This design was run with modified .lib files in place of the original ASAP7 PDK's. Gate delays, capacitances and power were changed (see the excerpt below), so these are not the results of the original ASAP7. The PDK's .lef, .gds and wire RC files are unchanged.

==> src/rtl/seg7_scan_driver.sv <==
// Time-multiplexed driver for a 4-digit common-anode 7-segment display.
// A full frame of digit values is latched atomically at the start of each scan so a
// digit changing mid-scan never produces a torn image. All outputs are registered.
module seg7_scan_driver #(
  parameter int unsigned REFRESH_DIV = 100000,  // clk cycles per digit slot, 2..2^20
  parameter bit          LZ_BLANK_EN = 1'b1     // 0 = ignore blank_lz entirely
) (
  input  logic        clk,
  input  logic        rst,
  input  logic [15:0] digits,
  input  logic [3:0]  dp_in,
  input  logic        blank_lz,
  output logic [3:0]  an,
  output logic [6:0]  seg,
  output logic        dp
);

  localparam int unsigned CntW = (REFRESH_DIV > 1) ? $clog2(REFRESH_DIV) : 1;
  localparam logic [CntW-1:0] CntLast = CntW'(REFRESH_DIV - 1);

  logic [CntW-1:0] div_cnt_q, div_cnt_d;
  logic [1:0]      slot_q, slot_d;
  logic [15:0]     shadow_digits_q, shadow_digits_d;
  logic [3:0]      shadow_dp_q, shadow_dp_d;
  logic            shadow_lz_q, shadow_lz_d;
  logic [3:0]      an_q, an_d;
  logic [6:0]      seg_q, seg_d;
  logic            dp_q, dp_d;

  logic            wrap;
  logic            frame_start;
  logic [3:0]      is_zero;
  logic [3:0]      blank_mask;
  logic [3:0]      cur_digit;
  logic [6:0]      cur_seg;

  // Slot timing, frame latch, blanking and decode for the registered outputs.
  always_comb begin
    wrap        = (div_cnt_q == CntLast);
    frame_start = (div_cnt_q == '0) && (slot_q == 2'd0);

    div_cnt_d = wrap ? '0 : div_cnt_q + CntW'(1);
    slot_d    = wrap ? slot_q + 2'd1 : slot_q;

    shadow_digits_d = shadow_digits_q;
    shadow_dp_d     = shadow_dp_q;
    shadow_lz_d     = shadow_lz_q;
    if (frame_start) begin
      shadow_digits_d = digits;
      shadow_dp_d     = dp_in;
      shadow_lz_d     = blank_lz & LZ_BLANK_EN;
    end

    // Only a true 0 counts as zero; '-' (A) and blank (F) stop leading-zero blanking.
    for (int i = 0; i < 4; i++) begin
      is_zero[i] = (shadow_digits_q[4*i +: 4] == 4'h0);
    end
    blank_mask[3] = shadow_lz_q & is_zero[3];
    blank_mask[2] = shadow_lz_q & is_zero[3] & is_zero[2];
    blank_mask[1] = shadow_lz_q & is_zero[3] & is_zero[2] & is_zero[1];
    blank_mask[0] = 1'b0;

    cur_digit = shadow_digits_q[4*slot_q +: 4];
    unique case (cur_digit)
      4'h0:    cur_seg = 7'b1000000;
      4'h1:    cur_seg = 7'b1111001;
      4'h2:    cur_seg = 7'b0100100;
      4'h3:    cur_seg = 7'b0110000;
      4'h4:    cur_seg = 7'b0011001;
      4'h5:    cur_seg = 7'b0010010;
      4'h6:    cur_seg = 7'b0000010;
      4'h7:    cur_seg = 7'b1111000;
      4'h8:    cur_seg = 7'b0000000;
      4'h9:    cur_seg = 7'b0010000;
      4'hA:    cur_seg = 7'b0111111;
      4'hF:    cur_seg = 7'b1111111;
      default: cur_seg = 7'b0000110;  // B..E shown as 'E'
    endcase

    if (blank_mask[slot_q]) begin
      an_d  = 4'b1111;
      seg_d = 7'b1111111;
      dp_d  = 1'b1;
    end else begin
      an_d  = ~(4'b0001 << slot_q);
      seg_d = cur_seg;
      dp_d  = ~shadow_dp_q[slot_q];
    end
  end

  // State and output registers with synchronous reset.
  always_ff @(posedge clk) begin
    if (rst) begin
      div_cnt_q       <= '0;
      slot_q          <= 2'd0;
      shadow_digits_q <= 16'h0000;
      shadow_dp_q     <= 4'h0;
      shadow_lz_q     <= 1'b0;
      an_q            <= 4'b1111;
      seg_q           <= 7'b1111111;
      dp_q            <= 1'b1;
    end else begin
      div_cnt_q       <= div_cnt_d;
      slot_q          <= slot_d;
      shadow_digits_q <= shadow_digits_d;
      shadow_dp_q     <= shadow_dp_d;
      shadow_lz_q     <= shadow_lz_d;
      an_q            <= an_d;
      seg_q           <= seg_d;
      dp_q            <= dp_d;
    end
  end

  assign an  = an_q;
  assign seg = seg_q;
  assign dp  = dp_q;

endmodule

==> config.mk <==
export PLATFORM = asap7
export DESIGN_NAME = seg7_scan_driver
export DESIGN_NICKNAME = d
export VERILOG_FILES = /design/src/rtl/seg7_scan_driver.sv
export SDC_FILE = /design/constraint.sdc
export NUM_CORES = 1
export LEC_CHECK = 0
export ABC_AREA = 0
export ABC_CLOCK_PERIOD_IN_PS = 937
export BUFFER_PORTS_ARGS = -buffer_cell BUFx2_ASAP7_75t_R
export CORE_UTILIZATION = 55
export CORNER = TC
export DETAILED_ROUTE_END_ITERATION = 12
export HOLD_SLACK_MARGIN = 10.0
export PLACE_DENSITY = 0.78
export SLEW_MARGIN = 20
export SYNTH_ARGS = -nofsm -noshare
export SYNTH_HDL_FRONTEND = slang
export SYNTH_SLANG_ARGS = --single-unit
export TC_NLDM_LIB_FILES = /design/modified/asap7sc7p5t_AO_RVT_TT_nldm_211120.lib /design/modified/asap7sc7p5t_INVBUF_RVT_TT_nldm_220122.lib /design/modified/asap7sc7p5t_OA_RVT_TT_nldm_211120.lib /design/modified/asap7sc7p5t_SIMPLE_RVT_TT_nldm_211120.lib /design/modified/asap7sc7p5t_SEQ_RVT_TT_nldm_220123.lib
==> constraint.sdc <==
# times in ps, capacitances in fF
create_clock -name clk -period 937 [get_ports clk]
set_input_delay 140.55 -clock clk [delete_from_list [all_inputs] [get_ports clk]]
set_output_delay 140.55 -clock clk [all_outputs]
set_load 1 [all_outputs]
==> asap7_excerpts/config.mk <==
# From asap7/config.mk (excerpt)
# A value set with ?= is a default, which the design's own settings replace.
export DONT_USE_CELLS          = *x1p*_ASAP7* *xp*_ASAP7*
export DONT_USE_CELLS          += SDF* ICG*
export MIN_ROUTING_LAYER       ?= M2
export MIN_CLK_ROUTING_LAYER   ?= M4
export MAX_ROUTING_LAYER       ?= M7
==> asap7_excerpts/tech.lef <==
# From asap7/lef/asap7_tech_1x_201209.lef (excerpt)
LAYER M2
  TYPE ROUTING ;
  DIRECTION HORIZONTAL ;
  WIDTH 0.018 ;
  PITCH 0.045 0.036 ;
END M2
LAYER M3
  TYPE ROUTING ;
  DIRECTION VERTICAL ;
  PITCH 0.036 ;
  WIDTH 0.018 ;
END M3
LAYER M4
  TYPE ROUTING ;
  DIRECTION HORIZONTAL ;
  PITCH 0.048 ;
  WIDTH 0.024 ;
END M4
LAYER M5
  TYPE ROUTING ;
  DIRECTION VERTICAL ;
  PITCH 0.048 ;
  WIDTH 0.024 ;
END M5
LAYER M6
  TYPE ROUTING ;
  DIRECTION HORIZONTAL ;
  PITCH 0.064 ;
  WIDTH 0.032 ;
END M6
LAYER M7
  TYPE ROUTING ;
  DIRECTION VERTICAL ;
  PITCH 0.064 ;
  WIDTH 0.032 ;
  TYPE ROUTING ;
  DIRECTION VERTICAL ;
END M7
# From asap7/lef/asap7sc7p5t_28_R_1x_220121a.lef (excerpt)
SITE asap7sc7p5t
  CLASS CORE ;
  SIZE 0.054 BY 0.270 ;
END asap7sc7p5t
==> asap7_excerpts/setRC.tcl <==
# From asap7/setRC.tcl (excerpt)
# kohm/um and fF/um, for estimates until the routed wires are extracted.
set_layer_rc -layer M2 -resistance 4.62311E-02 -capacitance 1.84542E-01
set_layer_rc -layer M3 -resistance 3.63251E-02 -capacitance 1.53955E-01
set_layer_rc -layer M4 -resistance 2.03083E-02 -capacitance 1.89434E-01
set_layer_rc -layer M5 -resistance 1.93005E-02 -capacitance 1.71593E-01
set_layer_rc -layer M6 -resistance 1.18619E-02 -capacitance 1.76146E-01
set_layer_rc -layer M7 -resistance 1.25311E-02 -capacitance 1.47030E-01
set_wire_rc -signal -resistance 3.23151E-02 -capacitance 1.73323E-01
set_wire_rc -clock -resistance 5.13971E-02 -capacitance 1.44549E-01
==> asap7_excerpts/modified/cells.lib <==
/* Modified .lib (not the original ASAP7 values) */
/* Excerpt of the modified library that the flow read. Cells: for some kinds of gate, the type with
   the most total area after synthesis (run 1). Some cells of the worst setup path after synthesis
   (run 1) are included. Delay tables are given for some arcs of that path, cut to the rows and
   columns near its slews and loads. Where several tables fit an arc's edges, the slowest sets its
   delay; tables that set no delay on this path are left out. The other tables are samples, cut to
   their first index points. Units and nominal conditions, the same in each file, are given once.
   Everything else is left out. */
/* /design/modified/asap7sc7p5t_AO_RVT_TT_nldm_211120.lib (modified) */
library (asap7sc7p5t_AO_RVT_TT_nldm_211120) {
  delay_model : table_lookup;
  capacitive_load_unit (1,ff);
  leakage_power_unit : "1pW";
  time_unit : "1ps";
  voltage_unit : "1V";
  nom_voltage : 0.7;
  lu_table_template (delay_template_7x7_x1) {
    variable_1 : input_net_transition;
    variable_2 : total_output_net_capacitance;
  }
  cell (AO211x2_ASAP7_75t_R) {
    area : 0.23328;
    leakage_power () {
      value : 279.77;
    }
    pin (Y) {
      direction : output;
      function : "(A1 * A2) + (B) + (C)";
      timing () {
        related_pin : "A1";
        timing_sense : positive_unate;
        timing_type : combinational;
        cell_rise (delay_template_7x7_x1) {
          index_1 ("5, 10");
          index_2 ("1.44, 2.88, 5.76");
          values ( \
            "31.7483, 36.3162, 44.1003", \
            "33.3594, 37.9541, 45.7403" \
          );
        }
      }
    }
    pin (A1) {
      direction : input;
      capacitance : 1.12177;
      rise_capacitance : 1.10326;
      fall_capacitance : 1.12177;
    }
    pin (A2) {
      direction : input;
      capacitance : 1.05696;
      rise_capacitance : 1.04754;
      fall_capacitance : 1.05696;
    }
    pin (B) {
      direction : input;
      capacitance : 1.01697;
      rise_capacitance : 0.999981;
      fall_capacitance : 1.01697;
    }
    pin (C) {
      direction : input;
      capacitance : 1.06624;
      rise_capacitance : 1.06624;
      fall_capacitance : 1.06398;
    }
  }
}
/* /design/modified/asap7sc7p5t_INVBUF_RVT_TT_nldm_220122.lib (modified) */
library (asap7sc7p5t_INVBUF_RVT_TT_nldm_211120) {
  lu_table_template (delay_template_7x7_x1) {
    variable_1 : input_net_transition;
    variable_2 : total_output_net_capacitance;
  }
  cell (BUFx6f_ASAP7_75t_R) {
    area : 0.1458;
    leakage_power () {
      value : 564.795;
    }
    pin (Y) {
      direction : output;
      function : "A";
      timing () {
        related_pin : "A";
        timing_sense : positive_unate;
        timing_type : combinational;
        cell_fall (delay_template_7x7_x1) {
          index_1 ("5, 10, 20, 40, 80");
          index_2 ("2.88, 5.76");
          values ( \
            "22.1981, 25.346", \
            "24.7601, 27.9107", \
            "29.7646, 32.8705", \
            "38.1832, 41.4432", \
            "49.8099, 53.3586" \
          );
        }
      }
    }
    pin (A) {
      direction : input;
      capacitance : 1.11867;
      rise_capacitance : 1.11757;
      fall_capacitance : 1.11867;
    }
  }
  cell (INVx1_ASAP7_75t_R) {
    area : 0.04374;
    leakage_power () {
      value : 64.4601;
    }
    pin (Y) {
      direction : output;
      function : "!A";
      timing () {
        related_pin : "A";
        timing_sense : negative_unate;
        timing_type : combinational;
        cell_rise (delay_template_7x7_x1) {
          index_1 ("5, 10, 20");
          index_2 ("0.72, 1.44");
          values ( \
            "6.28551, 8.95554", \
            "7.91642, 10.5705", \
            "10.5498, 13.8944" \
          );
        }
      }
    }
    pin (A) {
      direction : input;
      capacitance : 0.731515;
      rise_capacitance : 0.731515;
      fall_capacitance : 0.731183;
    }
  }
}
/* /design/modified/asap7sc7p5t_OA_RVT_TT_nldm_211120.lib (modified) */
library (asap7sc7p5t_OA_RVT_TT_nldm_211120) {
  lu_table_template (delay_template_7x7_x1) {
    variable_1 : input_net_transition;
    variable_2 : total_output_net_capacitance;
  }
  power_lut_template (power_template_7x7_x1) {
    variable_1 : input_transition_time;
    variable_2 : total_output_net_capacitance;
  }
  cell (OA211x2_ASAP7_75t_R) {
    area : 0.11664;
    leakage_power () {
      value : 145.77;
    }
    pin (Y) {
      direction : output;
      function : "(A1 * B * C) + (A2 * B * C)";
      timing () {
        related_pin : "A1";
        timing_sense : positive_unate;
        timing_type : combinational;
        cell_rise (delay_template_7x7_x1) {
          index_1 ("5, 10, 20");
          index_2 ("1.44, 2.88");
          values ( \
            "32.822, 38.0454", \
            "34.5799, 39.81", \
            "38.4415, 43.6526" \
          );
        }
      }
      internal_power () {
        related_pin : "C";
        when : "(!A1 * A2 * B)";
        rise_power (power_template_7x7_x1) {
          index_1 ("5, 10, 20");
          index_2 ("1.44, 2.88");
          values ( \
            "0.142312, 0.146986", \
            "0.140821, 0.145601", \
            "0.13976, 0.144173" \
          );
        }
      }
    }
    pin (A1) {
      direction : input;
      capacitance : 0.614996;
      rise_capacitance : 0.608735;
      fall_capacitance : 0.614996;
    }
    pin (A2) {
      direction : input;
      capacitance : 0.651304;
      rise_capacitance : 0.65098;
      fall_capacitance : 0.651304;
    }
    pin (B) {
      direction : input;
      capacitance : 0.496203;
      rise_capacitance : 0.496203;
      fall_capacitance : 0.488312;
    }
    pin (C) {
      direction : input;
      capacitance : 0.509612;
      rise_capacitance : 0.509612;
      fall_capacitance : 0.498779;
    }
  }
}
/* /design/modified/asap7sc7p5t_SIMPLE_RVT_TT_nldm_211120.lib (modified) */
library (asap7sc7p5t_SIMPLE_RVT_TT_nldm_211120) {
  lu_table_template (delay_template_7x7_x1) {
    variable_1 : input_net_transition;
    variable_2 : total_output_net_capacitance;
  }
  power_lut_template (power_template_7x7_x1) {
    variable_1 : input_transition_time;
    variable_2 : total_output_net_capacitance;
  }
  cell (AND2x2_ASAP7_75t_R) {
    area : 0.08748;
    leakage_power () {
      value : 206.705;
    }
    pin (Y) {
      direction : output;
      function : "(A * B)";
    }
    pin (A) {
      direction : input;
      capacitance : 0.434993;
      rise_capacitance : 0.434993;
      fall_capacitance : 0.423093;
    }
    pin (B) {
      direction : input;
      capacitance : 0.47369;
      rise_capacitance : 0.473422;
      fall_capacitance : 0.47369;
    }
  }
  cell (AND2x4_ASAP7_75t_R) {
    area : 0.1458;
    pin (Y) {
      direction : output;
      function : "(A * B)";
      timing () {
        related_pin : "B";
        timing_sense : positive_unate;
        timing_type : combinational;
        cell_rise (delay_template_7x7_x1) {
          index_1 ("10, 20");
          index_2 ("2.88, 5.76");
          values ( \
            "23.6093, 27.7981", \
            "27.3512, 31.5294" \
          );
        }
      }
    }
    pin (A) {
      direction : input;
      capacitance : 0.920538;
      rise_capacitance : 0.920538;
      fall_capacitance : 0.900126;
    }
    pin (B) {
      direction : input;
      capacitance : 0.887775;
      rise_capacitance : 0.886905;
      fall_capacitance : 0.887775;
    }
  }
  cell (NAND2x1_ASAP7_75t_R) {
    area : 0.08748;
    leakage_power () {
      value : 83.0243;
    }
    pin (Y) {
      direction : output;
      function : "(!A) + (!B)";
      timing () {
        related_pin : "A";
        timing_sense : negative_unate;
        timing_type : combinational;
        cell_rise (delay_template_7x7_x1) {
          index_1 ("5, 10, 20");
          index_2 ("0.72, 1.44, 2.88");
          values ( \
            "8.71676, 11.2067, 16.0632", \
            "10.1577, 12.7294, 17.5696", \
            "13.2306, 15.7538, 20.654" \
          );
        }
      }
      internal_power () {
        related_pin : "B";
        rise_power (power_template_7x7_x1) {
          index_1 ("5, 10, 20");
          index_2 ("0.72, 1.44, 2.88");
          values ( \
            "0.174506, 0.181447, 0.18707", \
            "0.16764, 0.173079, 0.17937", \
            "0.160849, 0.164987, 0.171256" \
          );
        }
      }
    }
    pin (A) {
      direction : input;
      capacitance : 1.23773;
      rise_capacitance : 1.23773;
      fall_capacitance : 1.19246;
    }
    pin (B) {
      direction : input;
      capacitance : 1.23791;
      rise_capacitance : 1.23605;
      fall_capacitance : 1.23791;
    }
  }
  cell (NOR2x1_ASAP7_75t_R) {
    area : 0.08748;
    leakage_power () {
      value : 119.812;
    }
    pin (Y) {
      direction : output;
      function : "(!A * !B)";
      timing () {
        related_pin : "A";
        timing_sense : negative_unate;
        timing_type : combinational;
        cell_rise (delay_template_7x7_x1) {
          index_1 ("5, 10");
          index_2 ("0.72, 1.44, 2.88");
          values ( \
            "11.8701, 15.4584, 22.5274", \
            "13.7931, 17.4097, 24.5155" \
          );
        }
      }
    }
    pin (A) {
      direction : input;
      capacitance : 0.841142;
      rise_capacitance : 0.809544;
      fall_capacitance : 0.841142;
    }
    pin (B) {
      direction : input;
      capacitance : 0.854431;
      rise_capacitance : 0.854431;
      fall_capacitance : 0.852356;
    }
  }
  cell (OR3x1_ASAP7_75t_R) {
    area : 0.08748;
    leakage_power () {
      value : 165.961;
    }
    pin (Y) {
      direction : output;
      function : "(A) + (B) + (C)";
    }
    pin (A) {
      direction : input;
      capacitance : 0.627;
      rise_capacitance : 0.627;
      fall_capacitance : 0.624777;
    }
    pin (B) {
      direction : input;
      capacitance : 0.586246;
      rise_capacitance : 0.574248;
      fall_capacitance : 0.586246;
    }
    pin (C) {
      direction : input;
      capacitance : 0.586549;
      rise_capacitance : 0.573431;
      fall_capacitance : 0.586549;
    }
  }
  cell (OR4x1_ASAP7_75t_R) {
    area : 0.10206;
    pin (Y) {
      direction : output;
      function : "(A) + (B) + (C) + (D)";
      timing () {
        related_pin : "C";
        timing_sense : positive_unate;
        timing_type : combinational;
        cell_fall (delay_template_7x7_x1) {
          index_1 ("5, 10, 20");
          index_2 ("0.72, 1.44");
          values ( \
            "31.6563, 35.2326", \
            "32.5794, 36.1617", \
            "34.3585, 37.954" \
          );
        }
      }
    }
    pin (A) {
      direction : input;
      capacitance : 0.631946;
      rise_capacitance : 0.631946;
      fall_capacitance : 0.628048;
    }
    pin (B) {
      direction : input;
      capacitance : 0.584966;
      rise_capacitance : 0.573538;
      fall_capacitance : 0.584966;
    }
    pin (C) {
      direction : input;
      capacitance : 0.580644;
      rise_capacitance : 0.569251;
      fall_capacitance : 0.580644;
    }
    pin (D) {
      direction : input;
      capacitance : 0.601266;
      rise_capacitance : 0.58808;
      fall_capacitance : 0.601266;
    }
  }
  cell (OR5x1_ASAP7_75t_R) {
    area : 0.11664;
    pin (Y) {
      direction : output;
      function : "(A) + (B) + (C) + (D) + (E)";
      timing () {
        related_pin : "A";
        timing_sense : positive_unate;
        timing_type : combinational;
        cell_fall (delay_template_7x7_x1) {
          index_1 ("5, 10, 20");
          index_2 ("0.72, 1.44");
          values ( \
            "32.3902, 36.3906", \
            "33.0838, 37.0761", \
            "34.9063, 38.9043" \
          );
        }
      }
      timing () {
        related_pin : "E";
        timing_sense : positive_unate;
        timing_type : combinational;
        cell_fall (delay_template_7x7_x1) {
          index_1 ("10, 20");
          index_2 ("0.72, 1.44, 2.88, 5.76");
          values ( \
            "40.9465, 44.9249, 51.3365, 61.7743", \
            "42.605, 46.588, 52.9943, 63.4305" \
          );
        }
      }
    }
    pin (A) {
      direction : input;
      capacitance : 0.547661;
      rise_capacitance : 0.547661;
      fall_capacitance : 0.546215;
    }
    pin (B) {
      direction : input;
      capacitance : 0.497847;
      rise_capacitance : 0.485645;
      fall_capacitance : 0.497847;
    }
    pin (C) {
      direction : input;
      capacitance : 0.496086;
      rise_capacitance : 0.483535;
      fall_capacitance : 0.496086;
    }
    pin (D) {
      direction : input;
      capacitance : 0.496754;
      rise_capacitance : 0.484463;
      fall_capacitance : 0.496754;
    }
    pin (E) {
      direction : input;
      capacitance : 0.536301;
      rise_capacitance : 0.52312;
      fall_capacitance : 0.536301;
    }
  }
  cell (XOR2x2_ASAP7_75t_R) {
    area : 0.16038;
    leakage_power () {
      value : 413.98;
    }
    pin (Y) {
      direction : output;
      function : "(A * !B) + (!A * B)";
      timing () {
        related_pin : "B";
        timing_sense : negative_unate;
        timing_type : combinational;
        when : "A";
        cell_rise (delay_template_7x7_x1) {
          index_1 ("10, 20, 40, 80");
          index_2 ("1.44, 2.88");
          values ( \
            "35.9886, 39.9688", \
            "39.6264, 43.606", \
            "45.7965, 49.8452", \
            "54.6017, 58.5791" \
          );
        }
      }
    }
    pin (A) {
      direction : input;
      capacitance : 1.05896;
      rise_capacitance : 0.965019;
      fall_capacitance : 1.05896;
    }
    pin (B) {
      direction : input;
      capacitance : 1.11784;
      rise_capacitance : 1.11784;
      fall_capacitance : 1.10899;
    }
  }
}
/* /design/modified/asap7sc7p5t_SEQ_RVT_TT_nldm_220123.lib (modified) */
library (asap7sc7p5t_SEQ_RVT_TT_nldm_220123) {
  lu_table_template (delay_template_7x7) {
    variable_1 : input_net_transition;
    variable_2 : total_output_net_capacitance;
  }
  power_lut_template (passive_power_template_7x1) {
    variable_1 : input_transition_time;
  }
  cell (DFFHQNx1_ASAP7_75t_R) {
    area : 0.2916;
    leakage_power () {
      value : 243.521;
    }
    pin (QN) {
      direction : output;
      function : "IQN";
      timing () {
        related_pin : "CLK";
        timing_sense : non_unate;
        timing_type : rising_edge;
        cell_fall (delay_template_7x7) {
          index_1 ("5, 10, 20");
          index_2 ("0.72, 1.44");
          values ( \
            "58.5615, 65.3115", \
            "60.8045, 67.5528", \
            "65.0246, 71.7748" \
          );
        }
      }
    }
    pin (CLK) {
      direction : input;
      capacitance : 0.427262;
      rise_capacitance : 0.42702;
      fall_capacitance : 0.427262;
      internal_power () {
        when : "(!D * !QN)";
        fall_power (passive_power_template_7x1) {
          index_1 ("5, 10");
          values ( \
            "0.654174, 0.650262" \
          );
        }
      }
    }
    pin (D) {
      direction : input;
      capacitance : 0.50294;
      rise_capacitance : 0.50294;
      fall_capacitance : 0.500135;
    }
    ff (IQN,IQNN) {
      clocked_on : "CLK";
      next_state : "!D";
    }
  }
}
(results with the modified .lib)
-- After elaboration in Yosys (flattened, before gate mapping)
Memories as Yosys holds them, arrays and structs flattened. A register that Yosys moved wholly into a read port is not among the register bits.
Index checks and enable logic that the tools add are counted.
- register bits: 45
- ROM bits: 112
- output and inout bits: 12
- logic and storage cells: 31
- memories kept: 1
- memories (name ; words ; bits a word ; read ports ; clocked after memory_dff ; write ports ; RTL line ; source):
    (name not given) ; 16 ; 7 ; 1 ; 1 ; 0 ; 64 ; unique case (cur_digit)
- $add $sub $neg: 2
- $lt $le $gt $ge: 1
- eq/ne operators: 1
- shift-type cells: 2
- multiplexer cells: 4
- bitwise gates (word level): 5
- reduce and logical (&&, ||, !) cells: 8
- operators with widths (kind ; number):
    17-bit by 1-bit adder with 17-bit output (second input constant) ; 1
    17-bit == test (second input constant) ; 1
    17-bit logical NOT ; 1
    16-bit by 5-bit indexed part select with 4-bit output ; 1
    4-bit logical NOT ; 3
    1-bit binary-select mux with 2-bit select ; 2
    4-bit NOT ; 1
    2-bit OR reduction ; 2
    1-bit by 2-bit << shifter with 4-bit output (first input constant) ; 1
    1-bit bitwise AND ; 3
    2-bit by 3-bit less-than comparator with 1-bit output (second input constant) ; 1
    2-bit by 1-bit adder with 2-bit output (second input constant) ; 1
    2-bit logical NOT ; 1
    1-bit two-way mux ; 2
    1-bit logical AND ; 1
    1-bit NOT ; 1

-- Logic depth before layout (Yosys ltp)
Gate-level depths: netlist (run 1).
- depth after elaboration: 7
- gate-level depth with buffers: 8
- mapped depth without buffers: 5

-- Worst setup path after synthesis (run 1)
No wires, ideal clock.
- path kind: reg-to-reg
- start point: register div_cnt_q[0]
- end point: register div_cnt_q[15]
- setup time: 21.6 ps
- data arrival time: 333.0 ps
- slack: 582.4 ps
- stages on the path, launching flop included: 9
- path buffers: 3
- clock period less this slack: 354.6 ps
- path through: DFFHQNx1 > BUFx6f > OR5x1 > BUFx6f > OR4x1 > BUFx6f > OR5x1 > XOR2x2 > AND2x4
- longest elaborated chain between the ends: 2
- elaborated cells between the ends (all ways): 3
- classes of those cells: add/sub: 1; eq/ne: 1; reduce/logical: 1
- ends and longest elaborated chain (element ; RTL line ; source):
    start, declared ; 21 ; logic [CntW-1:0] div_cnt_q, div_cnt_d;
    start signal, assigned ; 103 ; div_cnt_q <= div_cnt_d;
    parallel branches: the longest is 2 deep, another holds 17-bit by 1-bit adder with 17-bit output ; -- ;
Parallel ways; which one is timed is not known.
A chain may end at the register's enable or synchronous reset.

-- Final worst setup path (run 1)
- start point: register slot_q[0]
- end point: register shadow_digits_q[15]
- longest elaborated chain between the ends: 2
- ends and longest elaborated chain (element ; RTL line ; source):
    start, declared ; 22 ; logic [1:0] slot_q, slot_d;
    start signal, assigned ; 104 ; slot_q <= slot_d;
    2-bit logical NOT ; 40 ; frame_start = (div_cnt_q == '0) && (slot_q == 2'd0);
    1-bit logical AND ; 40 ;
    end signal, assigned ; 105 ; shadow_digits_q <= shadow_digits_d;
    end, declared ; 23 ; logic [15:0] shadow_digits_q, shadow_digits_d;
No other way between the ends.

-- The excerpt's cells in the synthesized netlist (run 1)
- instances and area (cell type ; number ; total area (um2)):
    DFFHQNx1 ; 52 ; 15.163
    OA211x2 ; 25 ; 2.916
    NAND2x1 ; 30 ; 2.624
    AO211x2 ; 8 ; 1.866
    AND2x2 ; 18 ; 1.575
    BUFx6f ; 6 ; 0.875
    INVx1 ; 19 ; 0.831
    XOR2x2 ; 5 ; 0.802
    OR3x1 ; 9 ; 0.787
    OR4x1 ; 5 ; 0.510
    OR5x1 ; 4 ; 0.467
    NOR2x1 ; 4 ; 0.350
    AND2x4 ; 1 ; 0.146
    types not in the excerpt (21) ; 74 ; 7.684
    all cells ; 260 ; 36.596

-- Cell delays on the worst setup path before layout (run 1)
No wires, ideal clock.
- path kind: reg-to-reg
- launch clock arrival: 0.0 ps
- arcs (cell type ; pins ; edges ; input slew (ps) ; output load (fF) ; arc delay (ps) ; output arrival (ps)):
    DFFHQNx1 ; CLK->QN ; rise->fall ; 0.0 ; 1.12 ; 60.1 ; 60.1
    BUFx6f ; A->Y ; fall->fall ; 28.6 ; 4.57 ; 35.2 ; 95.3
    OR5x1 ; A->Y ; fall->fall ; 14.6 ; 1.12 ; 36.1 ; 131.4
    BUFx6f ; A->Y ; fall->fall ; 17.3 ; 4.87 ; 30.6 ; 162.0
    OR4x1 ; C->Y ; fall->fall ; 14.5 ; 1.12 ; 35.4 ; 197.4
    BUFx6f ; A->Y ; fall->fall ; 15.5 ; 5.38 ; 30.2 ; 227.6
    OR5x1 ; E->Y ; fall->fall ; 15.2 ; 1.60 ; 46.5 ; 274.1
    XOR2x2 ; B->Y ; fall->rise ; 20.4 ; 0.89 ; 38.2 ; 312.3
    AND2x4 ; B->Y ; rise->rise ; 11.4 ; 0.50 ; 20.7 ; 333.0
- data arrival time: 333.0 ps
- data required time: 915.4 ps
- slack: 582.4 ps

(results with the modified .lib)
==> flow_results.org, run 1 <==
** Clock tree
- Source-to-sink clock delay at the later pin of the worst-skew pair :: 84 ps
- TritonCTS built the clock tree.
- Post_cts resized :: 0
- The clock tree synthesis step divided the H-tree into 2 levels.
- # hold bufs at CTS :: 0
- Clock sinks :: 52
- Once the clock tree was built, the setup fixing pass inserted 0 buffers.
- CTS max path bufs :: 2
- Clock tree synthesis inserted a total of 5 buffers.
- The cell sitting at the root of the clock tree is a BUFx2.
- Clk slew on worst S/H paths :: around 66 ps

** Global routing
- After global routing the overflow that remains totals 0.
- First-pass GRT wire length :: ~930 µm
- Vias in the first global route :: roughly 2100
- For this run, the total global-route usage over all layers was measured as 0.07093.
- Entering global routing, the biggest net connects 39 pins.

** Finish
- Fill cells in the final layout number roughly 350.
- In the final layout, the share of cells above drive strength 1 is 0.4007.
- Syn-to-layout area delta :: 8.764%
- Post-route core utilization :: 0.6276
- At the end of the flow, the number of nets in the layout was 309.
- Antenna Cells :: 0

** Power and ir drop
- For this design the total switching power over the nets is just under 0.04 mW.
- In this run the static leakage power is between 40 and 50 nW.
- The share of total power dissipated in the clock network is 0.199.
- Of the total power, the share spent switching nets is 0.2732.
- Sequential group share of total power :: 0.610
- Cell internal pwr :: just over 0.1 mW
- Dividing total power by cell area gives a power density of 3571 nW/µm².
- Across the VDD grid, the largest voltage drop is 0.0008538 V.
- Share of total power in combinational logic :: 0.191

** Synthesis
- Post-Synthesis Net Count :: between 200 and 300
- In this run, synthesis produced a sequential element count of 52.
- Async SR Flop Fraction :: 0
- Synth Cell Area :: between 30 and 40 µm²
- Dividing the synthesized area by the synthesized cell count gives ~0.14 µm².
- Yosys attributes the largest share of cell area to DFFHQNx1, OA211x2, NAND2x1.
- Post-synthesis cell count :: 260
- The largest total area in the synthesized netlist belongs to DFFHQNx1.
- Of the post-synthesis cell area, the dominant cell type holds 0.4143.
- Library cells used by synthesis :: 34
- Synth warnings :: 1
- Top flip-flop cell by instance count after synthesis :: DFFHQNx1
- Register area share after synthesis :: 0.4143

** Routing
- Iter 0 DRT Violations :: between 70 and 80
- Vias :: between 2000 and 2500
- Wire length on M2 :: between 200 and 250 µm
- After detailed routing, the M3 layer carries 251 µm of wire.
- Wires add up to around 550 µm.
- After detailed routing, the average wire length per cell comes to around 1.6 µm.
- Wire segments on M4 add up to slightly below 50 µm in the final route.
- Final antenna-violating net count :: 0
- DR DRC count :: 0
- Number of detailed-routing iterations run before antenna repair :: 3
- In the routed layout, each cell is associated on average with a via count of a little under 7.

** Timing
- Highest achievable clock rate :: about 2300 MHz
- Final critical delay including setup and external delays :: 437.8 ps
- In the final timing run, aggregate negative setup slack is 0 ps.
- Setup violations remaining at the end of the flow were counted as 0.
- The max-slew violation count is 0.
- Setup repair after global routing left no endpoint under its margin.
- Final Hold Vio Count :: 0
- In the finished design, the share of the clock period the worst path needs comes to 0.4672.
- Normalized max-slew margin :: 0.3968
- Setup clock skew after layout :: ~9.5 ps
- Slew at the pin with the worst max-slew slack :: 193.0 ps

** Min path
- The path class of the tightest hold or removal check is input pin to register.
- In this run the most critical hold path is launched from digits[13].

** Floorplan
- Total die area :: 103.2 µm²
- Measured along the x axis, the die boundary spans a little over 10 µm.
- For this configuration, the core starts out at a cell density of 0.5770.
- Row generation in the floorplan step produced 29 rows.
- Num ports :: 35
- Core ar. :: about 63 µm²
- Die Span Y :: just over 10 µm

** Run
- Max-cap viol count :: 0

** Place
- Placer Congestion :: approximately 0.52
- Buffers placed on the I/O ports in this run total 34.
- Detailed placement ended at an HPWL of 417.6 µm.

** Worst setup path
- First element of the critical path :: slot_q[0]
- STA classifies the critical path startpoint as a register.
- In this run the critical register-to-register path is launched from slot_q[0].
- Data on the critical path is required at its endpoint by between 1000 and 1500 ps.
- Critical-path maximum fanout :: 38
- The worst setup path is of the register to register kind.
- For the worst setup path, the data arrival time is between 500 and 600 ps.
- CP endpoint kind :: register

** Outcome
- The flow ran to the end, and the final reports show no timing, DRC or antenna violations.
[metal layers]
layer  share of wire  global-route usage  vias to the layer above
M1                 -                   -                      972
M6                 0                   0                        0
M7                 0                   0                        -
M5             0.031             0.02519                        0
M3              0.46              0.1269                       99
M2              0.42              0.1654                     1243
M4             0.089             0.03223                       19
[stage by stage]
step                      hold slack [ps]  cells  total power [mW]  worst slack [ps]  cell area [µm²]
after global placement              86.28    337            0.1169             515.2            39.09
after detailed placement            87.07    337            0.1172             511.8            39.09
after floorplan                     81.96    260            0.1132             582.4            36.60
after global routing                77.86    345            0.1465             484.6            39.80
final                               85.20    345            0.1421             499.2            39.80
after CTS                           83.19    345            0.1428             502.3            39.80
[synth_stat cells (2+ instances only)]
cell / number
DFFHQNx1: 52
BUFx6f: 6
XOR2x2: 5
BUFx3: 2
OR2x2: 4
OR5x1: 4
NOR2x1: 4
AND4x1: 7
AND3x1: 13
NAND2x1: 30
OR4x1: 5
INVx1: 19
AND4x2: 2
OA21x2: 4
AOI21x1: 2
OAI21x1: 6
BUFx2: 5
AO21x1: 13
AO211x2: 8
AND5x1: 2
OA211x2: 25
BUFx4f: 3
AOI211x1: 3
AND2x2: 18
OR3x1: 9
[cells in the final DEF (no fill, tap or decap), drive strengths merged, types with 3 or more instances in the layout]
| cell type | instances |
|---|---|
| AND2 | 19 |
| AND3 | 14 |
| AND4 | 9 |
| AO21 | 13 |
| AO211 | 8 |
| AOI211 | 3 |
| BUF | 41 |
| DFFHQN | 52 |
| INV | 22 |
| NAND2 | 30 |
| NOR2 | 4 |
| OA21 | 4 |
| OA211 | 25 |
| OAI21 | 6 |
| OR2 | 4 |
| OR3 | 9 |
| OR4 | 6 |
| OR5 | 4 |
| XOR2 | 5 |
[worst max-delay path, cell delays in order (launching register included)]
cell and delay (ps):
DFFHQNx1 153, AND4x1 55, AND3x4 36, NAND2x1 10, BUFx3 92, OA211x2 66
[kinds of logic after synthesis]
logic type | synth area share
xor+xnor | 0.02629
compound gates | 0.2283
flops | 0.4143
simple gates | 0.2582
buf+inv | 0.07291
[state kept, by name, summed over array words and instances (netlist names)]
name	cells
dp	1
shadow_dp_q	4
seg	7
slot_q	2
div_cnt_q	17
an	4
shadow_digits_q	16
shadow_lz_q	1
[power groups by stage]
stage	Clock (mW)	Sequential, mW	Combinational [mW]
final	0.0282	0.0867	0.0272
after global routing	0.0307	0.0870	0.0288
after floorplan	0	0.0891	0.0240
after global placement	0	0.0900	0.0269
after CTS	0.0288	0.0867	0.0273
after detailed placement	0	0.0899	0.0272
[cell type report]
| type | count | area [µm²] | share of cell area |
|---|---|---|---|
| inverters | 20 | 0.9040 | 0.02271 |
| repair buffers | 35 | 2.566 | 0.06447 |
| flip-flops and latches | 52 | 15.16 | 0.3810 |
| multi-input cells | 172 | 18.76 | 0.4714 |
| clock buffers | 6 | 0.5395 | 0.01355 |
| clock inverters | 2 | 0.1750 | 0.004396 |
| well taps | 58 | 1.691 | 0.04249 |
[final timing paths]
check | end | slack [ps] | cells past startpoint
worst max-delay path | shadow_digits_q[15] | 499 | 5
worst min-delay path | shadow_digits_q[13] | 85 | 2
worst max register to register | shadow_digits_q[15] | 499 | 5
worst min register to register | div_cnt_q[14] | 87 | 2
Power figures use the tool's default switching activity.
==> run 2, diff against run 1 <==
--- a/config.mk
+++ b/config.mk
@@ -6,7 +6,7 @@
 export NUM_CORES = 1
 export LEC_CHECK = 0
 export ABC_AREA = 0
-export ABC_CLOCK_PERIOD_IN_PS = 937
+export ABC_CLOCK_PERIOD_IN_PS = 408
 export BUFFER_PORTS_ARGS = -buffer_cell BUFx2_ASAP7_75t_R
 export CORE_UTILIZATION = 55
 export CORNER = TC
==> constraint.sdc (replaced) <==
# times in ps, capacitances in fF
create_clock -name clk -period 408 [get_ports clk]
set_input_delay 61.2 -clock clk [delete_from_list [all_inputs] [get_ports clk]]
set_output_delay 61.2 -clock clk [all_outputs]
set_load 1 [all_outputs]
(results with the modified .lib)
==> flow_results.org, run 2 (synthesis results as in run 1) <==
** Clock tree
- Post_cts resized :: 0 (unchanged)
- CTS max path bufs :: 2 (unchanged)
- H-tree levels :: 2 (unchanged)
- The number of setup buffers added after CTS is 0 (unchanged).
- The number of hold buffers added after CTS is 8 (+8).
- Clock sinks :: 52 (unchanged)
- The clock-pin transition on the worst setup and hold timing paths came to 60 ps (-6 ps).
- Number of CTS-inserted buffers :: 5 (unchanged)
- Clock tree from TritonCTS :: built
- In this run the clock root is driven by a BUFx2.
- Source-to-sink clock delay at the later pin of the worst-skew pair :: 81 ps (-3 ps)

** Timing
- The share of the clock period used by the worst path after layout was 0.9690 (+0.5018).
- Final Slew Violations :: 0 (unchanged)
- Slew at the pin with the worst max-slew slack :: 144.2 ps (-48.85 ps)
- The remaining max-slew budget at the tightest pin came to 0.5495 (+0.1527).
- Setup clock skew after layout :: 7.967 ps (-1.489 ps)
- Highest achievable clock rate :: 2529 MHz (+11%)
- Setup TNS :: 0 ps (unchanged)
- The final hold slack is 33.68 ps (-51.51 ps).
- Final critical delay including setup and external delays :: 395.3 ps (-42.40 ps)
- The final count of negative-setup-slack endpoints came to 0 (unchanged).
- Final Hold Vio Count :: 0 (unchanged)
- Setup repair after global routing left no endpoint under its margin.

** Finish
- Leading cell type in the layout, fill and taps excluded :: BUFx2
- The share of post-route cells with drive strength above 1 came to 0.4469 (+0.04625).
- The number of flip-flops under the largest register name came to 17 (unchanged).
- The fill cell total of the finished layout is 318 (-7.8%).
- Layout Nets :: 333 (+7.8%)
- Antenna Cells :: 0 (unchanged)
- The cell area after layout came to 41.60 µm² (+4.5%).
- Post-route non-filler standard cell count :: 369 (+7.0%)
- Leaving out fill and tap cells, the most frequent cells in the layout are BUFx2, DFFHQNx1, NAND2x1.
- Largest reg by FF count :: div_cnt_q
- Compared with the post-synthesis result, the final layout area differs by 13.66%.

** Min path
- In this run the most critical hold path is launched from digits[7].
- Hold crit path type :: input pin to register
- Capture endpoint of the worst hold path :: shadow_digits_q[7]
- Worst hold path stage count :: 3 (+1)

** Run
- Max-cap viol count :: 0 (unchanged)

** Worst setup path
- STA classifies the critical path endpoint as a register.
- The worst setup path is launched from a register.
- The critical path in this run is classified as register to register.
- The biggest fanout along the worst timing path came to 17 (-55%).
- Critical register-to-register path startpoint :: slot_q[0]
- The data required time at the worst endpoint was 475 ps (-529 ps).
- The reg2reg setup slack was 13 ps (-487 ps).
- Length in cells of the worst reg-to-reg path :: 6 (+1)
- R2R Path End :: seg[5]
- The arrival time reported for the critical path endpoint was 462 ps (-42 ps).

** Power and ir drop
- Leak pwr :: 43.61 nW (+7.0%)
- The cell area power density came to 7797 nW/µm² (+120%).
- The worst vdd rail ir drop was 0.001999 V (+130%).

** Floorplan
- Total die area :: 103.2 µm² (unchanged)
- The die height came to 10.16 µm (unchanged).
- The top-level I/O count is 35 (unchanged).
- The initial core utilization was 0.5770 (unchanged).
- Cell row count :: 29 (unchanged)
- The placeable core region is 63.42 µm² (unchanged).
- Die span in x :: 10.16 µm (unchanged)

** Routing
- The number of iterations in the first detailed-routing pass came to 3 (unchanged).
- Vias :: 2474 (+6.0%)
- The vias per cell is 6.705 (-0.85%).
- The total wire length came to 563 µm (+2.2%).
- Iter 0 DRT Violations :: 57 (-28%)
- Wire length per cell :: 1.526 µm (-4.5%)
- The number of nets still failing antenna checks after routing was 0 (unchanged).
- DR DRC count :: 0 (unchanged)

** Place
- The HPWL after detailed placement is 409.9 µm (-1.8%).
- The number of buffer cells added on primary ports is 34 (unchanged).
- The final weighted congestion of routability-driven global placement is 0.5432 (+4.0%).
- Total placed cells including tap cells :: 340 (+0.89%)
- The post-placement cell area came to 39.41 µm² (+0.82%).

** Global routing
- Vias in the first global route :: 2180 (+1.7%)
- First-pass GRT wire length :: 947 µm (+1.5%)
- Total global routing overflow :: 0 (unchanged)
- Largest net degree at the start of global routing :: 39 (unchanged)
- The total track usage was 0.07125 (+0.0003196).

** Outcome
- The flow ran to the end, and the final reports show no timing, DRC or antenna violations.
run 2: cell count changes in the layout (fill, tap and decap cells not counted):
cell    before  now
BUFx2       39   60
INVx2        0    2
INVx4        2    0
BUFx6f       0    1
BUFx3        1    3
run 2: layout make-up:
| cell class | count | area (µm²) | area share |
|---|---|---|---|
| multi-input cells | 172 | 18.76 | 0.4511 |
| flip-flops and latches | 52 | 15.16 | 0.3645 |
| repair buffers | 59 | 4.418 | 0.1062 |
| well taps | 58 | 1.691 | 0.04066 |
| inverters | 20 | 0.9040 | 0.02173 |
| clock buffers | 6 | 0.5395 | 0.01297 |
| clock inverters | 2 | 0.1166 | 0.002804 |
run 2: through the flow:
stage / setup WS [ps] / utilization / power (mW)
2_1_floorplan: 53.39 / - / 0.2599
3_3_place_gp: 29.00 / 0.6214 / 0.2683
3_5_place_dp: 25.17 / 0.6214 / 0.2687
4_1_cts: 16.62 / 0.6409 / 0.3232
5_1_grt: 3.540 / 0.6559 / 0.3344
6_report: 12.65 / 0.6559 / 0.3243
run 2: worst max-delay path by stage:
stage	from	endpoint	slack, ps	cells past startpoint
6_report	slot_q[0]	seg[5]	13	6
5_1_grt	slot_q[0]	seg[5]	4	6
4_1_cts	slot_q[0]	seg[5]	17	6
3_5_place_dp	slot_q[0]	seg[5]	25	6
3_3_place_gp	slot_q[0]	seg[0]	29	6
2_1_floorplan	div_cnt_q[0]	div_cnt_q[15]	53	8
run 2: critical path: stages (launching register included):
cell,delay [ps]
DFFHQNx1,81
BUFx3,57
INVx3,38
AND5x1,55
AO21x1,25
AO21x1,65
AO211x2,51
run 2: per-layer routing:
layer	track usage	routed length, µm
M2	0.1616	230
M3	0.1313	270
M4	0.03304	44
M5	0.02435	18
M6	0	0
M7	0	0
run 2: report_power, final:
| part | internal, mW | switching (mW) |
|---|---|---|
| logic | 0.0317 | 0.0333 |
| registers | 0.189 | 0.00991 |
| clock network | 0.0166 | 0.0439 |
| total | 0.237 | 0.0871 |
==> run 3, diff against run 2 <==
--- a/config.mk
+++ b/config.mk
@@ -13,6 +13,7 @@
 export DETAILED_ROUTE_END_ITERATION = 12
 export HOLD_SLACK_MARGIN = 10.0
 export PLACE_DENSITY = 0.78
+export SETUP_SLACK_MARGIN = 30.0
 export SLEW_MARGIN = 20
 export SYNTH_ARGS = -nofsm -noshare
 export SYNTH_HDL_FRONTEND = slang
(results with the modified .lib)
==> flow_results.org, run 3 (synthesis results as in run 1) <==
** Outcome
- The run finished with clean final reports.

** Worst setup path
- Worst EP arrival :: 434 ps (-28 ps)
- CP endpoint kind :: register
- STA classifies the critical path startpoint as a register.
- Critical-path cell with the highest stage delay :: DFFHQNx1
- The stage delay of the slowest cell on the critical path was 81 ps (about the same).
- The setup path with the least slack is of type register to register.
- The biggest fanout along the worst timing path is 17 (unchanged).
- Critical Path RT :: 476 ps (about the same)
- Walking the worst path, the cells encountered are BUFx3, INVx3, AND5x1, AO21x1, AO21x2, AO211x2.

** Floorplan
- Total die area :: 103.2 µm² (unchanged)
- The initial core utilization is 0.5770 (unchanged).
- The placeable core region is 63.42 µm² (unchanged).
- The top-level I/O count was 35 (unchanged).
- The die outline width was 10.16 µm (unchanged).
- The die height is 10.16 µm (unchanged).
- Cell row count :: 29 (unchanged)

** Timing
- Slew at the pin with the worst max-slew slack :: 144.2 ps (+0.0001831 ps)
- Share of the cycle needed by the critical path after routing :: 0.8961 (-0.07291)
- Setup clock skew after layout :: 7.967 ps (unchanged)
- Final critical delay including setup and external delays :: 365.6 ps (-29.75 ps)
- The max-slew violation count was 0 (unchanged).
- The final hold slack came to 33.68 ps (unchanged).
- Setup repair after global routing left no endpoint under its margin.
- The fmax was 2735 MHz (+8.1%).
- Setup TNS :: 0 ps (unchanged)
- The number of failing hold endpoints at the final stage is 0 (unchanged).
- # setup viols final :: 0 (unchanged)
- The remaining max-slew budget at the tightest pin was 0.5495 (unchanged).

** Clock tree
- The clock network latency to the later pin of the worst-skew pair is 81 ps (about the same).
- Clock tree from TritonCTS :: built
- Clk slew on worst S/H paths :: 60 ps (about the same)
- The maximum clock path buffer count came to 2 (unchanged).
- The number of sinks driven by the clock tree was 52 (unchanged).
- The tree is rooted in a BUFx2.
- Number of CTS-inserted buffers :: 5 (unchanged)
- The count of H-tree levels built during CTS came to 2 (unchanged).

** Finish
- The antenna diode instance count came to 0 (unchanged).
- The signed area change from the synthesized netlist to the final layout came to 13.70% (about the same).
- Fraction of final layout cells sized beyond drive strength 1 :: 0.4502 (+0.003215)
- In the layout the commonest cells are BUFx2, DFFHQNx1, NAND2x1.
- The library cell used most frequently in the layout, excluding fill and tap cells, is BUFx2.
- The post-layout net count is 333 (unchanged).
- Number of fillers in the final layout :: 317 (-0.31%)
- Largest reg by FF count :: div_cnt_q
- Number of flip-flops in the largest register :: 17 (unchanged)

** Place
- Placer Congestion :: 0.5432 (unchanged)
- Port-buffer cells :: 34 (unchanged)
- The HPWL after detailed placement is 409.9 µm (unchanged).

** Global routing
- The total overflow reported by the global router is 0 (unchanged).
- The total track usage is 0.07125 (unchanged).
- The first-pass GRT wire length came to 947 µm (unchanged).
- The largest net degree at the start of global routing was 39 (unchanged).
- Vias in the first global route :: 2180 (unchanged)

** Routing
- Final antenna-violating net count :: 0 (unchanged)
- Via/cell ratio :: 6.705 (unchanged)
- Wirelength, routed :: 563 µm (unchanged)
- Iter 0 DRT Violations :: 57 (unchanged)
- Wire length per cell :: 1.526 µm (unchanged)
- Number of detailed-routing iterations run before antenna repair :: 3 (unchanged)
- The routed via count came to 2474 (unchanged).
- The remaining routing DRC violations was 0 (unchanged).

** Power and ir drop
- Maximum vdd ir drop :: 0.001999 V (about the same)
- The reported leakage power was 43.65 nW (about the same).
- Power per Cell Area :: 7795 nW/µm² (about the same)

** Run
- Max-cap viol count :: 0 (unchanged)

** Min path
- The tightest min-delay check is of the input pin to register type.
-- run 3: changes by cell type in the layout (fill, tap and decap cells not counted) --
cell    delta
AO21x1     -1
AO21x2     +1
-- run 3: worst max-delay path: cells and delay by family, from the launching register on --
family                 cells  cell delay (ps)
AOI/OAI and AO/OA          3              113
buffers and inverters      2               95
DFF                        1               81
and+or+nand+nor            1               55
-- run 3: where the power goes --
| group | internal (mW) | switching (mW) |
|---|---|---|
| registers | 0.189 | 0.00991 |
| logic | 0.0317 | 0.0333 |
| clock network | 0.0166 | 0.0439 |
-- run 3: what timing repair did --
action	CTS	global route
resized for setup	1	0
endpoints found under the setup margin	3	0
hold buffers	8	13
hold endpoints to repair	8	13
setup buffers	0	0
-- run 3: path summary, 6_finish.rpt --
check	from	depth (start not counted)	to	slack, ps
hold reg to reg	slot_q[1]	1	an[3]	83
setup / recovery	slot_q[0]	6	seg[5]	42
hold / removal	digits[7]	3	shadow_digits_q[7]	34
setup reg to reg	slot_q[0]	6	seg[5]	42
-- run 3: cell type report --
| type | count | area (µm²) | share of cell area |
|---|---|---|---|
| Multi-Input combinational cell | 172 | 18.78 | 0.4513 |
| Tap cell | 58 | 1.691 | 0.04064 |
| Sequential cell | 52 | 15.16 | 0.3644 |
| Clock buffer | 6 | 0.5395 | 0.01296 |
| Clock inverter | 2 | 0.1166 | 0.002803 |
| Inverter | 20 | 0.9040 | 0.02172 |
| Timing Repair Buffer | 59 | 4.418 | 0.1062 |
-- run 3: per-stage QoR --
stage	std cells	util	instance area (µm²)	total power, mW	setup slack, ps
floorplan	260	-	36.60	0.2599	53.39
global placement	340	0.6214	39.41	0.2683	29.00
detailed placement	340	0.6214	39.41	0.2687	25.17
CTS	356	0.6411	40.66	0.3232	46.01
global route	369	0.6561	41.61	0.3344	31.88
finish	369	0.6561	41.61	0.3244	42.40
-- run 3: metal layers --
metal  track usage  routed length, µm  vias to the layer above  share of wire
M1               -                  -                     1020              -
M2          0.1616                230                     1333           0.41
M3          0.1313                270                       99           0.48
M4         0.03304                 44                       22          0.078
M5         0.02435                 18                        0          0.032
M6               0                  0                        0              0
M7               0                  0                        -              0
